## src/rtl/cmd_parser_pkg.sv

```systemverilog
// cmd_parser_pkg: parser states, frame header and the acquisition configuration word field map.
package cmd_parser_pkg;
    typedef enum logic [1:0] {ST_IDLE, ST_PAYLOAD, ST_CHECK} state_e;
    localparam logic [7:0] CMD_HDR_CONFIG = 8'h43;
    localparam int CFG_W          = 29;
    localparam int TRIG_LEVEL_OFF = 0;
    localparam int TRIG_LEVEL_W   = 8;
    localparam int TRIG_EDGE_OFF  = 8;
    localparam int TRIG_EDGE_W    = 1;
    localparam int TRIG_EN_OFF    = 9;
    localparam int TRIG_EN_W      = 1;
    localparam int PRETRIG_OFF    = 10;
    localparam int PRETRIG_W      = 10;
    localparam int DECIM_OFF      = 20;
    localparam int DECIM_W        = 9;
    function automatic logic rsvd_clear(input logic [31:0] w);
        return w[31:CFG_W] == '0;
    endfunction
endpackage

```

## src/rtl/cmd_parser_idle_timer.sv

```systemverilog
// idle_timer: inter-byte idle counter; expired flags the cycle whose edge brings the count to LIMIT.
module idle_timer #(
    parameter int WIDTH = 18,
    parameter int LIMIT = 250_000
) (
    input  logic clk,
    input  logic rst,
    input  logic clear,
    input  logic run,
    output logic expired
);
    logic [WIDTH-1:0] cnt_q, cnt_d;
    always_comb cnt_d = clear ? '0 : run ? cnt_q + WIDTH'(1) : cnt_q;
    assign expired = run && !clear && cnt_q == WIDTH'(LIMIT - 1);
    always_ff @(posedge clk) begin
        if (rst) cnt_q <= '0;
        else cnt_q <= cnt_d;
    end
endmodule

```

## src/rtl/cmd_parser.sv

```systemverilog
// cmd_parser: recognises 'C' configuration frames from the UART and commits a 29-bit acquisition word.
// Optional checksum byte and CHECK state are built only when CMD_CHECKSUM_EN is defined.
module cmd_parser
    import cmd_parser_pkg::*;
#(
    parameter int               TIMEOUT_CYCLES = 250_000,
    parameter int               VALID_HOLD     = 4,
    parameter logic [CFG_W-1:0] DEFAULT_CFG    = '0
) (
    input  logic             clk,
    input  logic             rst,
    input  logic [7:0]       rx_data,
    input  logic             rx_data_fresh,
    output logic [CFG_W-1:0] configuration,
    output logic             configuration_valid,
    output logic             frame_error
);
    localparam int         TW   = $clog2(TIMEOUT_CYCLES + 1);
    localparam logic [3:0] HOLD = 4'(VALID_HOLD);
    state_e           state_q;
    logic [1:0]       idx_q;
    logic [23:0]      lo_q;
    logic [3:0]       hold_q;
    logic [CFG_W-1:0] cfg_q;
    logic             valid_q, err_q, expired, done, ok;
    logic [31:0]      word;
`ifdef CMD_CHECKSUM_EN
    logic [7:0]       p3_q, xor_q;
    assign word = {p3_q, lo_q};
    assign done = rx_data_fresh && state_q == ST_CHECK;
    assign ok   = rsvd_clear(word) && rx_data == xor_q;
`else
    // P3 is taken straight from the bus so the commit lands on the edge after it.
    assign word = {rx_data, lo_q};
    assign done = rx_data_fresh && state_q == ST_PAYLOAD && idx_q == 2'd3;
    assign ok   = rsvd_clear(word);
`endif
    idle_timer #(.WIDTH(TW), .LIMIT(TIMEOUT_CYCLES)) u_timer (
        .clk     (clk),
        .rst     (rst),
        .clear   (rx_data_fresh || state_q == ST_IDLE),
        .run     (state_q != ST_IDLE),
        .expired (expired)
    );
    always_ff @(posedge clk) begin
        if (rst) begin
            state_q <= ST_IDLE;
            idx_q   <= '0;
            lo_q    <= '0;
            hold_q  <= '0;
            cfg_q   <= DEFAULT_CFG;
            valid_q <= 1'b0;
            err_q   <= 1'b0;
`ifdef CMD_CHECKSUM_EN
            p3_q    <= '0;
            xor_q   <= '0;
`endif
        end else begin
            err_q   <= expired || (done && !ok);
            valid_q <= (done && ok) || hold_q > 4'd1;
            hold_q  <= (done && ok) ? HOLD : hold_q - ((hold_q != '0) ? 4'd1 : 4'd0);
            if (done && ok) cfg_q <= word[CFG_W-1:0];
            if (expired || done) begin
                state_q <= ST_IDLE;
            end else if (rx_data_fresh && state_q == ST_IDLE && rx_data == CMD_HDR_CONFIG) begin
                state_q <= ST_PAYLOAD;
                idx_q   <= '0;
`ifdef CMD_CHECKSUM_EN
                xor_q   <= '0;
`endif
            end else if (rx_data_fresh && state_q == ST_PAYLOAD) begin
                idx_q <= idx_q + 2'd1;
                if (idx_q != 2'd3) lo_q <= {rx_data, lo_q[23:8]};
`ifdef CMD_CHECKSUM_EN
                xor_q <= xor_q ^ rx_data;
                if (idx_q == 2'd3) begin
                    p3_q    <= rx_data;
                    state_q <= ST_CHECK;
                end
`endif
            end
        end
    end
    assign configuration       = cfg_q;
    assign configuration_valid = valid_q;
    assign frame_error         = err_q;
endmodule

```

## config.mk

```make
export PLATFORM = asap7
export DESIGN_NAME = cmd_parser
export DESIGN_NICKNAME = d
export VERILOG_FILES = /design/src/rtl/cmd_parser_pkg.sv /design/src/rtl/cmd_parser_idle_timer.sv /design/src/rtl/cmd_parser.sv
export SDC_FILE = /design/constraint.sdc
export NUM_CORES = 1
export LEC_CHECK = 0
export ABC_AREA = 1
export ABC_CLOCK_PERIOD_IN_PS = 230
export BUFFER_PORTS_ARGS = -buffer_cell BUFx2_ASAP7_75t_R
export CAP_MARGIN = 30
export CORE_MARGIN = 2.5
export CORE_UTILIZATION = 48
export CORNER = TC
export DETAILED_ROUTE_END_ITERATION = 12
export PLACE_DENSITY = 0.71
export SLEW_MARGIN = 5
export SYNTH_ARGS = -nofsm -noshare
export SYNTH_HDL_FRONTEND = slang
export SYNTH_SLANG_ARGS = --single-unit
```

## constraint.sdc

```tcl
# times in ps, capacitances in fF
create_clock -name clk -period 230 [get_ports clk]
set_input_delay 23 -clock clk [delete_from_list [all_inputs] [get_ports clk]]
set_output_delay 23 -clock clk [all_outputs]
set_load 1 [all_outputs]
```

==> metrics.txt, run 1 <==
# TYPE chip_impl_metric gauge
chip_impl_info{name="critical_path.top_delay_family",value="simple AND/OR/NAND/NOR gates"} 1
chip_impl_metric{name="layoutNonFillerInstCount",unit=""} 582
chip_impl_metric{name="flow.area_growth_from_synthesis",unit="%"} 22.9
chip_impl_metric{name="period_minus_slack",unit="ps"} 236
chip_impl_metric{name="timing.critical_path.required",unit="ps"} 283
chip_impl_metric{name="slew_headroom",unit=""} 0.719
chip_impl_metric{name="grt_max_degree",unit=""} 32
chip_impl_info{name="grt_setup_unrepaired",value="true"} 1
chip_impl_info{name="cell_at_the_slowest_stage_of_the_critical_path",value="DFFHQNx2"} 1
chip_impl_metric{name="maxCapViolations",unit=""} 0
chip_impl_metric{name="gp_congestion",unit=""} 0.548
chip_impl_metric{name="m2_routed_wirelength_after_detailed_routing",unit="um"} 439
chip_impl_metric{name="first_pass_grt_wire_length",unit="mm"} 1.60
chip_impl_metric{name="route.detailed.vias_per_inst",unit=""} 6.01
chip_impl_info{name="setup.worst_path.start_class",value="flop"} 1
chip_impl_metric{name="vdd.ir_drop.worst",unit="mV"} 6.24
chip_impl_metric{name="synth.yosys.warnings",unit=""} 1
chip_impl_metric{name="dp_slack",unit="ps"} -4.23
chip_impl_metric{name="finalClockSkew",unit="ps"} 6.33
chip_impl_metric{name="netlist_instances",unit=""} 404
chip_impl_metric{name="die_w",unit="um"} 15.4
chip_impl_metric{name="power_density_normalized_to_cell_area",unit="mW/mm^2"} 11700
chip_impl_info{name="holdCritStartpoint",value="rx_data_fresh"} 1
chip_impl_metric{name="route.m4.wl",unit="um"} 78
chip_impl_metric{name="die_h",unit="um"} 15.4
chip_impl_metric{name="cts_inserted_buffers",unit=""} 9
chip_impl_metric{name="critical_path.n_buffers_inverters",unit=""} 2
chip_impl_metric{name="detail_route.drc_violations",unit=""} 0
chip_impl_info{name="dominantRegCellSynth",value="DFFHQNx1"} 1
chip_impl_metric{name="finish.instance_area",unit="um^2"} 64.4
chip_impl_metric{name="post-synth-top-area-fraction",unit=""} 0.445
chip_impl_metric{name="placement.cell_area",unit="um^2"} 59.2
chip_impl_info{name="synth.area.top_cells",value="DFFHQNx1 45%, AOI21x1 7.6%, NAND2x1 7.3%, INVx1 6.1%, OA211x2 5.8%"} 1
chip_impl_metric{name="cts-htree-levels",unit=""} 3
chip_impl_metric{name="worstSkewPairLatency",unit="ps"} 67
chip_impl_metric{name="numClockSinks",unit=""} 80
chip_impl_metric{name="antennaDiodeCount",unit=""} 0
chip_impl_metric{name="final_antenna_net_count",unit=""} 0
chip_impl_metric{name="final_nets",unit=""} 514
chip_impl_metric{name="final-setup-viol-count",unit=""} 24
chip_impl_metric{name="drt_first_iter_violations",unit=""} 45
chip_impl_metric{name="start_util",unit=""} 0.506
chip_impl_metric{name="first_pass_iters",unit=""} 2
chip_impl_metric{name="numPlacedInstances",unit=""} 535
chip_impl_metric{name="detail_route.wirelength",unit="um"} 968
chip_impl_metric{name="final_util",unit=""} 0.621
chip_impl_metric{name="slew_viol_final",unit=""} 0
chip_impl_metric{name="netlist_area",unit="um^2"} 52.4
chip_impl_metric{name="critPathArrivalTime",unit="ps"} 288
chip_impl_metric{name="clk_transition_reported_paths",unit="ps"} 42
chip_impl_metric{name="clock_path_buffers",unit=""} 2
chip_impl_info{name="critPathCaptureType",value="flop"} 1
chip_impl_metric{name="drt-wirelength-per-cell",unit="um"} 1.66
chip_impl_metric{name="worst-slew-pin-transition",unit="ps"} 89.8
chip_impl_info{name="failed_checks",value="negative setup slack"} 1
chip_impl_metric{name="rows",unit=""} 37
chip_impl_metric{name="critPathMaxFanout",unit=""} 8
chip_impl_metric{name="grt-ovfl-total",unit=""} 0
chip_impl_metric{name="route.m3.wl",unit="um"} 420
chip_impl_metric{name="synth-async-reset-ratio",unit=""} 0
chip_impl_metric{name="syn-mean-instance-area",unit="um^2"} 0.130
chip_impl_metric{name="floorplan.io_pins",unit=""} 42
chip_impl_metric{name="synth.ff_latch_count",unit=""} 80
chip_impl_metric{name="cp_slowest_stage_delay",unit="ps"} 71
chip_impl_metric{name="floorplan.die_area",unit="um^2"} 239
chip_impl_info{name="ws_path_type",value="reg -> reg"} 1
chip_impl_metric{name="hpwl",unit="um"} 711
chip_impl_info{name="critical_path_cell_by_cell",value="INVx4, AND2x4, AND3x4, AND2x6, BUFx6f, AO21x1, AOI21x1"} 1
chip_impl_metric{name="synthDistinctLibCells",unit=""} 31
chip_impl_metric{name="share_of_final_layout_standard_cells_stronger_than_drive_strength_1",unit=""} 0.350
chip_impl_info{name="timing.critical_path.from",value="state_q[0]"} 1
chip_impl_info{name="cts_root_buffer",value="BUFx2"} 1
chip_impl_metric{name="core-area",unit="um^2"} 104
chip_impl_metric{name="grt.total_usage",unit=""} 0.0502
chip_impl_metric{name="static_leakage",unit="nW"} 66.4
chip_impl_metric{name="post_route_fraction_of_the_period_consumed_by_the_critical_path",unit=""} 1.03
chip_impl_metric{name="numPortBuffers",unit=""} 41
chip_impl_metric{name="final_critical_path_setup_slack",unit="ps"} -5.84
chip_impl_info{name="cts_tree",value="done"} 1
chip_impl_info{name="result_of_the_run",value="finished, violations left"} 1
chip_impl_metric{name="timing.final.hold_violations",unit=""} 0
chip_impl_info{name="holdCritPathClass",value="in -> reg"} 1
chip_impl_metric{name="max_freq",unit="MHz"} 4240
chip_impl_info{name="regToRegStartpoint",value="state_q[0]"} 1
chip_impl_metric{name="via_count",unit=""} 3500
chip_impl_metric{name="yosysSeqAreaShare",unit=""} 0.445
chip_impl_metric{name="synthesis.nets",unit=""} 415
chip_impl_metric{name="finalHoldWorstSlack",unit="ps"} 5.70
chip_impl_metric{name="number_of_global_route_vias_before_repair",unit=""} 3276
chip_impl_info{name="synth.largest_area_cell",value="DFFHQNx1"} 1
[through the flow]
stage / TNS, ps / power, mW
3_5_place_dp: -56.7 / 0.500
6_report: -90.6 / 0.756
4_1_cts: -71.9 / 0.758
3_3_place_gp: -11.3 / 0.500
2_1_floorplan: -305 / 0.489
5_1_grt: -300 / 0.775
[layout make-up]
| class | instances | area (um^2) |
|---|---|---|
| Clock buffer | 12 | 1.41 |
| Clock inverter | 4 | 0.569 |
| Fill cell | 531 | 39.2 |
| Inverter | 75 | 3.43 |
| Multi-Input combinational cell | 232 | 24.1 |
| Sequential cell | 80 | 23.3 |
| Tap cell | 74 | 2.16 |
| Timing Repair Buffer | 104 | 9.24 |
| Timing Repair inverter | 1 | 0.102 |
[timing repair]
action	4_1_cts	5_1_grt
pin swaps	2	1
gates resized for setup	5	4
setup buffers	8	2
hold endpoints to repair	15	4
endpoints found under the setup margin	31	46
hold buffers	15	4
cloned	2	0
[worst min-delay path, cell delays in order]
cell and delay [ps]:
BUFx2 13, BUFx2 21, NOR2x1 17, AND3x1 18
[path summary, 6_finish.rpt]
| path | to | slack (ps) | depth (start not counted) |
|---|---|---|---|
| setup reg to reg | configuration[0] | -6 | 7 |
| setup / recovery | configuration[0] | -6 | 7 |
| hold / removal | u_timer.cnt_q[0] | 6 | 4 |
| hold reg to reg | configuration[6] | 51 | 1 |
[Yosys cell counts, types with 2 or more instances]
master / number
AND2x2: 8
AND3x1: 22
AO21x1: 30
AOI211x1: 2
AOI21x1: 34
BUFx2: 11
BUFx3: 2
BUFx6f: 3
DFFHQNx1: 80
INVx1: 73
NAND2x1: 44
NAND2x2: 2
NAND3x1: 7
NOR2x1: 23
NOR2x2: 3
OA211x2: 26
OA21x2: 8
OAI21x1: 11
OR3x1: 3
[power by group]
group	total (mW)	internal [mW]	leakage (nW)	switching (mW)
clock network	0.270	0.118	2.20	0.152
registers	0.428	0.422	17.6	0.00566
logic	0.0585	0.0294	46.7	0.0290
total	0.756	0.570	66.4	0.186
[cells in the final DEF, fill, tap and decap left out, drive strengths merged]
cell type and instances:
BUF 116, DFFHQN 80, INV 79, NAND2 46
AOI21 34, AO21 30, OA211 26, NOR2 26
AND3 23, OAI21 11, AND2 11, OA21 8
NAND3 7, OR3 3, AOI211 2, OR4 1
AOI221 1, OR2 1, NOR3 1, AND4 1
CKINVDC 1
[logic make-up after synthesis]
logic type	Yosys count	share of synthesized area
flops	80	0.445
compound gates	112	0.234
simple gates	119	0.221
buf+inv	93	0.0991
[registers in the layout, summed over array words and instances (netlist names)]
register             cells
idx_q                    2
configuration_valid      1
configuration           29
frame_error              1
u_timer.cnt_q           18
hold_q                   4
lo_q                    24
state_q                  1
[routing by layer]
| metal | GRT usage | share of wire | vias up |
|---|---|---|---|
| M7 | 0 | 0 | - |
| M6 | 0 | 0 | 0 |
| M3 | 0.0861 | 0.43 | 113 |
| M2 | 0.121 | 0.45 | 1856 |
| M1 | - | - | 1501 |
| M5 | 0.0176 | 0.030 | 0 |
| M4 | 0.0210 | 0.081 | 30 |
(Power assumes the default switching activity.)
==> inputs of run 2 (changes only) <==
--- a/config.mk
+++ b/config.mk
@@ -9,11 +9,12 @@
 export ABC_CLOCK_PERIOD_IN_PS = 230
 export BUFFER_PORTS_ARGS = -buffer_cell BUFx2_ASAP7_75t_R
 export CAP_MARGIN = 30
+export CORE_ASPECT_RATIO = 0.75
 export CORE_MARGIN = 2.5
 export CORE_UTILIZATION = 48
 export CORNER = TC
 export DETAILED_ROUTE_END_ITERATION = 12
-export PLACE_DENSITY = 0.71
+export PLACE_DENSITY = 0.72
 export SLEW_MARGIN = 5
 export SYNTH_ARGS = -nofsm -noshare
 export SYNTH_HDL_FRONTEND = slang
==> run 2 against run 1 <==
Compared with the run above: the flow still finishes with violations (negative setup slack); maximum frequency rose by 2.1%; combinational power fell by 3.9%; die area rose by 0.46%; worst setup slack improved by 5.0 ps; clock skew fell by 2.5 ps; utilization fell by 1.3 points; via count fell by 2.1%; first-iteration DRC count rose by 73%; sequential cell count did not move; clock power barely moved; routed wire length fell by 5.2%; count of clock-buffer cells in the layout rose by 3; largest cell class unchanged; largest power group unchanged.
==> metrics.txt, run 2 (synthesis results as in run 1) <==
# TYPE chip_impl_metric gauge
chip_impl_info{name="setup.worst_path.start_class",value="flop"} 1
chip_impl_metric{name="numPlacedInstances",unit=""} 525
chip_impl_metric{name="floorplan.io_pins",unit=""} 42
chip_impl_metric{name="final_antenna_net_count",unit=""} 0
chip_impl_metric{name="core-area",unit="um^2"} 104
chip_impl_metric{name="grt_max_degree",unit=""} 32
chip_impl_metric{name="critPathArrivalTime",unit="ps"} 280
chip_impl_metric{name="power_density_normalized_to_cell_area",unit="mW/mm^2"} 12000
chip_impl_metric{name="first_pass_iters",unit=""} 3
chip_impl_metric{name="detail_route.wirelength",unit="um"} 918
chip_impl_metric{name="period_minus_slack",unit="ps"} 231
chip_impl_metric{name="hpwl",unit="um"} 697
chip_impl_metric{name="route.m4.wl",unit="um"} 74
chip_impl_info{name="mostFrequentLayoutCells",value="79 x DFFHQNx1, 72 x INVx1, 56 x BUFx2"} 1
chip_impl_metric{name="first_pass_grt_wire_length",unit="mm"} 1.48
chip_impl_metric{name="worst-slew-pin-transition",unit="ps"} 87.1
chip_impl_metric{name="finalClockSkew",unit="ps"} 3.81
chip_impl_metric{name="numClockSinks",unit=""} 80
chip_impl_metric{name="design_power_total",unit="uW"} 755
chip_impl_metric{name="max_freq",unit="MHz"} 4330
chip_impl_metric{name="grt.total_usage",unit=""} 0.0479
chip_impl_metric{name="finish.instance_area",unit="um^2"} 63.0
chip_impl_info{name="holdCritPathClass",value="in -> reg"} 1
chip_impl_metric{name="die_w",unit="um"} 17.1
chip_impl_info{name="cts_tree",value="done"} 1
chip_impl_metric{name="die_h",unit="um"} 14.0
chip_impl_metric{name="rows",unit=""} 32
chip_impl_metric{name="antennaDiodeCount",unit=""} 0
chip_impl_info{name="critPathCaptureType",value="flop"} 1
chip_impl_metric{name="timing.final.hold_violations",unit=""} 0
chip_impl_metric{name="layoutNonFillerInstCount",unit=""} 560
chip_impl_info{name="most_common_cell_after_layout_fill_and_taps_aside",value="DFFHQNx1"} 1
chip_impl_info{name="ws_path_type",value="reg -> reg"} 1
chip_impl_metric{name="numPortBuffers",unit=""} 41
chip_impl_metric{name="floorplan.die_area",unit="um^2"} 240
chip_impl_metric{name="seqCellArea",unit="um^2"} 23.3
chip_impl_metric{name="route.m3.wl",unit="um"} 408
chip_impl_info{name="result_of_the_run",value="finished, violations left"} 1
chip_impl_metric{name="number_of_global_route_vias_before_repair",unit=""} 3193
chip_impl_metric{name="fillerInstances",unit=""} 530
chip_impl_metric{name="grt-ovfl-total",unit=""} 0
chip_impl_metric{name="drt_first_iter_violations",unit=""} 78
chip_impl_metric{name="timing.critical_path.required",unit="ps"} 279
chip_impl_metric{name="cts_inserted_buffers",unit=""} 9
chip_impl_metric{name="static_leakage",unit="nW"} 65.0
chip_impl_metric{name="flow.area_growth_from_synthesis",unit="%"} 20.4
chip_impl_metric{name="final-setup-viol-count",unit=""} 1
chip_impl_metric{name="placement.cell_area",unit="um^2"} 59.1
chip_impl_metric{name="route.detailed.vias_per_inst",unit=""} 6.12
chip_impl_metric{name="multi_input_area",unit="um^2"} 24.1
chip_impl_metric{name="share_of_final_layout_standard_cells_stronger_than_drive_strength_1",unit=""} 0.339
chip_impl_metric{name="critPathMaxFanout",unit=""} 8
chip_impl_metric{name="gp_congestion",unit=""} 0.557
chip_impl_metric{name="drt-wirelength-per-cell",unit="um"} 1.64
chip_impl_metric{name="post_route_fraction_of_the_period_consumed_by_the_critical_path",unit=""} 1.00
chip_impl_metric{name="detail_route.drc_violations",unit=""} 0
chip_impl_metric{name="worstSkewPairLatency",unit="ps"} 64
chip_impl_info{name="cts_root_buffer",value="BUFx4"} 1
chip_impl_metric{name="final_nets",unit=""} 502
chip_impl_metric{name="final_critical_path_setup_slack",unit="ps"} -0.884
chip_impl_metric{name="vdd.ir_drop.worst",unit="mV"} 3.33
chip_impl_metric{name="slew_headroom",unit=""} 0.728
chip_impl_metric{name="m2_routed_wirelength_after_detailed_routing",unit="um"} 410
chip_impl_metric{name="clock_path_buffers",unit=""} 2
chip_impl_metric{name="largest_reg_flops",unit=""} 29
chip_impl_metric{name="start_util",unit=""} 0.506
chip_impl_metric{name="slew_viol_final",unit=""} 0
chip_impl_metric{name="clk_transition_reported_paths",unit="ps"} 24
chip_impl_info{name="failed_checks",value="negative setup slack"} 1
chip_impl_metric{name="via_count",unit=""} 3426
chip_impl_info{name="grt_setup_unrepaired",value="true"} 1
chip_impl_metric{name="cts-htree-levels",unit=""} 3
chip_impl_metric{name="maxCapViolations",unit=""} 0
==> run 2: metrics by stage <==
step            util  setup WS, ps  setup TNS (ps)  hold WS [ps]
2_1_floorplan      -         -10.4            -305          29.4
3_3_place_gp   0.570         -6.76           -17.6          52.7
3_5_place_dp   0.570         -11.6           -49.8          53.0
4_1_cts        0.603         -3.45           -5.19        0.0730
5_1_grt        0.609         -6.20            -102          4.91
6_report       0.609        -0.884          -0.884          9.26
==> run 2: what timing repair did <==
action,in CTS,in global routing
endpoints found under the hold margin,14,3
setup buffers,4,2
hold buffers,10,3
endpoints found under the setup margin,10,41
resized for setup,7,2
pin swaps,4,2
==> run 2: final cells by class <==
class                      count  area share
timing repair buffer          94       0.135
clock inverter                 1     0.00116
sequential                    80       0.370
inverter                      75      0.0548
multi-input combinational    231       0.382
clock buffer                  15      0.0271
tap                           64      0.0296
==> run 2: power breakdown <==
part / switching [mW] / leakage, nW / internal, mW
combinational: 0.0280 / 45.2 / 0.0281
sequential: 0.00591 / 17.6 / 0.424
clock: 0.136 / 2.17 / 0.132
total: 0.170 / 65.0 / 0.585
==> run 2: worst paths after layout <==
| path | from | endpoint | slack [ps] | depth (start not counted) |
|---|---|---|---|---|
| hold reg to reg | configuration[15] | configuration[15] | 52 | 1 |
| setup / recovery | state_q[0] | configuration[27] | -0.9 | 8 |
| setup reg to reg | state_q[0] | configuration[27] | -0.9 | 8 |
| hold / removal | rx_data[0] | lo_q[16] | 9 | 3 |
==> run 2: critical path, stage by stage, from the launching register on <==
cell	delay [ps]
DFFHQNx2	66
INVx4	11
AND2x4	21
AND3x4	24
AND2x6	29
INVx8	15
BUFx12f	20
NOR2x2	8
AOI211x1	14
==> run 2: metal layers <==
metal,vias to the layer above,track usage,share of wire
M7,-,0,0
M6,0,0,0
M5,0,0.0130,0.026
M4,35,0.0273,0.081
M3,120,0.0842,0.44
M2,1796,0.110,0.45
M1,1475,-,-
==> inputs of run 3 (changes only) <==
--- a/config.mk
+++ b/config.mk
@@ -11,11 +11,12 @@
 export CAP_MARGIN = 30
 export CORE_ASPECT_RATIO = 0.75
 export CORE_MARGIN = 2.5
-export CORE_UTILIZATION = 48
+export CORE_UTILIZATION = 53
 export CORNER = TC
 export DETAILED_ROUTE_END_ITERATION = 12
-export PLACE_DENSITY = 0.72
-export SLEW_MARGIN = 5
+export PLACE_DENSITY = 0.78
+export RECOVER_POWER = 50
+export SLEW_MARGIN = 40
 export SYNTH_ARGS = -nofsm -noshare
 export SYNTH_HDL_FRONTEND = slang
 export SYNTH_SLANG_ARGS = --single-unit
==> run 3 against run 2 <==
Compared with the run above: the run still ends with negative setup slack unresolved; count of clock-buffer cells in the layout down 3; cell count decreased by 1.3%; non-clock buffer count fell by 5; hold slack worse by 7.1 ps; register-to-register slack about the same; clock power fell by 7%; power fell by 2.6%; maximum frequency shrank 0.38%; critical path type unchanged; critical endpoint is now configuration[11]; largest power group unchanged.
==> metrics.txt, run 3 (synthesis results as in run 1) <==
# TYPE chip_impl_metric gauge
chip_impl_metric{name="timing.final.hold_violations",unit=""} 0
chip_impl_metric{name="cp_slowest_stage_delay",unit="ps"} 66
chip_impl_metric{name="hpwl",unit="um"} 704
chip_impl_info{name="holdCritPathClass",value="in -> reg"} 1
chip_impl_metric{name="via_count",unit=""} 3417
chip_impl_info{name="result_of_the_run",value="finished, violations left"} 1
chip_impl_info{name="critical_path_cell_by_cell",value="INVx4, AND2x4, AND3x4, AND2x6, BUFx6f, AO21x1, AOI21x1"} 1
chip_impl_metric{name="period_minus_slack",unit="ps"} 232
chip_impl_metric{name="rows",unit=""} 31
chip_impl_info{name="failed_checks",value="negative setup slack"} 1
chip_impl_metric{name="detail_route.drc_violations",unit=""} 0
chip_impl_metric{name="gp_congestion",unit=""} 0.563
chip_impl_metric{name="fillerInstances",unit=""} 469
chip_impl_metric{name="drt_first_iter_violations",unit=""} 81
chip_impl_metric{name="flow.area_growth_from_synthesis",unit="%"} 19.3
chip_impl_info{name="mostFrequentLayoutCells",value="79 x DFFHQNx1, 73 x INVx1, 51 x BUFx2"} 1
chip_impl_metric{name="worstSkewPairLatency",unit="ps"} 64
chip_impl_metric{name="die_h",unit="um"} 13.6
chip_impl_metric{name="maxCapViolations",unit=""} 0
chip_impl_metric{name="share_of_final_layout_standard_cells_stronger_than_drive_strength_1",unit=""} 0.334
chip_impl_metric{name="max_freq",unit="MHz"} 4310
chip_impl_metric{name="timing.reg2reg.worst_path_depth",unit=""} 7
chip_impl_metric{name="final_antenna_net_count",unit=""} 0
chip_impl_info{name="holdCritStartpoint",value="rx_data[1]"} 1
chip_impl_metric{name="numPortBuffers",unit=""} 41
chip_impl_metric{name="dp_slack",unit="ps"} -14.7
chip_impl_metric{name="finalHoldWorstSlack",unit="ps"} 2.16
chip_impl_info{name="critPathCaptureType",value="flop"} 1
chip_impl_metric{name="clk_transition_reported_paths",unit="ps"} 24
chip_impl_info{name="most_common_cell_after_layout_fill_and_taps_aside",value="DFFHQNx1"} 1
chip_impl_metric{name="cts-htree-levels",unit=""} 3
chip_impl_metric{name="finalClockSkew",unit="ps"} 4.14
chip_impl_metric{name="clock_path_buffers",unit=""} 2
chip_impl_metric{name="final-setup-viol-count",unit=""} 12
chip_impl_metric{name="design_power_total",unit="uW"} 736
chip_impl_info{name="setup.worst_path.start_class",value="flop"} 1
chip_impl_metric{name="seqCellArea",unit="um^2"} 23.3
chip_impl_metric{name="worst-slew-pin-transition",unit="ps"} 95.7
chip_impl_metric{name="floorplan.die_area",unit="um^2"} 224
chip_impl_metric{name="core-area",unit="um^2"} 95.4
chip_impl_metric{name="critPathArrivalTime",unit="ps"} 283
chip_impl_metric{name="largest_reg_flops",unit=""} 29
chip_impl_metric{name="drt-wirelength-per-cell",unit="um"} 1.67
chip_impl_metric{name="first_pass_iters",unit=""} 3
chip_impl_metric{name="power_density_normalized_to_cell_area",unit="mW/mm^2"} 11800
chip_impl_info{name="grt_setup_unrepaired",value="true"} 1
chip_impl_metric{name="detail_route.wirelength",unit="um"} 924
chip_impl_info{name="cell_at_the_slowest_stage_of_the_critical_path",value="DFFHQNx2"} 1
chip_impl_metric{name="vdd.ir_drop.worst",unit="mV"} 3.62
chip_impl_metric{name="grt_max_degree",unit=""} 32
chip_impl_metric{name="timing.critical_path.required",unit="ps"} 281
chip_impl_metric{name="multi_input_area",unit="um^2"} 24.2
chip_impl_info{name="cts_root_buffer",value="BUFx4"} 1
chip_impl_metric{name="critPathMaxFanout",unit=""} 12
chip_impl_metric{name="antennaDiodeCount",unit=""} 0
chip_impl_metric{name="placement.cell_area",unit="um^2"} 58.8
chip_impl_metric{name="cts_inserted_buffers",unit=""} 9
chip_impl_metric{name="floorplan.io_pins",unit=""} 42
chip_impl_info{name="regToRegStartpoint",value="state_q[0]"} 1
chip_impl_metric{name="slew_headroom",unit=""} 0.701
chip_impl_metric{name="numClockSinks",unit=""} 80
chip_impl_metric{name="static_leakage",unit="nW"} 64.1
chip_impl_metric{name="post_route_fraction_of_the_period_consumed_by_the_critical_path",unit=""} 1.01
chip_impl_info{name="r2r-end",value="configuration[11]"} 1
chip_impl_metric{name="slew_viol_final",unit=""} 0
chip_impl_info{name="timing.critical_path.to",value="configuration[11]"} 1
chip_impl_info{name="ws_path_type",value="reg -> reg"} 1
chip_impl_metric{name="grt.total_usage",unit=""} 0.0523
chip_impl_metric{name="finish.instance_area",unit="um^2"} 62.5
chip_impl_metric{name="setup.reg_to_reg.worst_slack",unit="ps"} -2
chip_impl_info{name="cts_tree",value="done"} 1
chip_impl_metric{name="die_w",unit="um"} 16.5
chip_impl_metric{name="number_of_global_route_vias_before_repair",unit=""} 3258
chip_impl_metric{name="final_nets",unit=""} 497
chip_impl_metric{name="start_util",unit=""} 0.549
chip_impl_metric{name="final_critical_path_setup_slack",unit="ps"} -1.77
chip_impl_metric{name="setup_total_negative_slack",unit="ps"} -8.72
chip_impl_metric{name="route.detailed.vias_per_inst",unit=""} 6.18
chip_impl_metric{name="first_pass_grt_wire_length",unit="mm"} 1.53
chip_impl_info{name="timing.critical_path.from",value="state_q[0]"} 1
chip_impl_metric{name="grt-ovfl-total",unit=""} 0
-- run 3: layout make-up --
cell class | instances | area share
Inverter | 75 | 0.0548
Clock buffer | 12 | 0.0210
Tap cell | 62 | 0.0289
Sequential cell | 80 | 0.374
Timing Repair Buffer | 89 | 0.129
Clock inverter | 4 | 0.00513
Multi-Input combinational cell | 231 | 0.388
-- run 3: repair_timing --
| action | in CTS | in global routing |
|---|---|---|
| pin swaps | 2 | 2 |
| endpoints found under the setup margin | 22 | 38 |
| hold endpoints to repair | 14 | 0 |
| hold buffers | 9 | 0 |
| setup buffers | 4 | 2 |
| gates resized for setup | 2 | 10 |
-- run 3: per-stage QoR --
| stage | cells | utilization |
|---|---|---|
| after floorplan | 404 | - |
| final | 553 | 0.655 |
| after CTS | 551 | 0.646 |
| after global placement | 522 | 0.617 |
| after global routing | 553 | 0.655 |
| after detailed placement | 522 | 0.617 |
-- run 3: where the power goes --
part,leakage [nW],internal (mW),switching (mW)
registers,17.6,0.424,0.00593
clock network,1.94,0.109,0.142
logic,44.6,0.0273,0.0278
-- run 3: how the worst min path moves through the flow --
stage,to,slack (ps),cells after the start
after floorplan,configuration[24],29,2
after global placement,configuration[6],53,1
after detailed placement,configuration[24],53,1
after CTS,configuration[24],0.6,4
after global routing,configuration[25],0.2,4
final,configuration[25],2,4
-- run 3: worst max-delay path: cells and delay by family, from the launching register on --
family	cells	cell delay (ps)
AOI/OAI and AO/OA	2	40
buffers and inverters	2	36
DFF	1	66
and+or+nand+nor	3	74
-- run 3: per-layer routing --
layer,GRT usage,vias to the layer above,wire length (um)
M4,0.0237,32,78
M7,0,-,0
M5,0.0161,0,31
M6,0,0,0
M1,-,1465,-
M3,0.0997,126,432
M2,0.115,1794,381
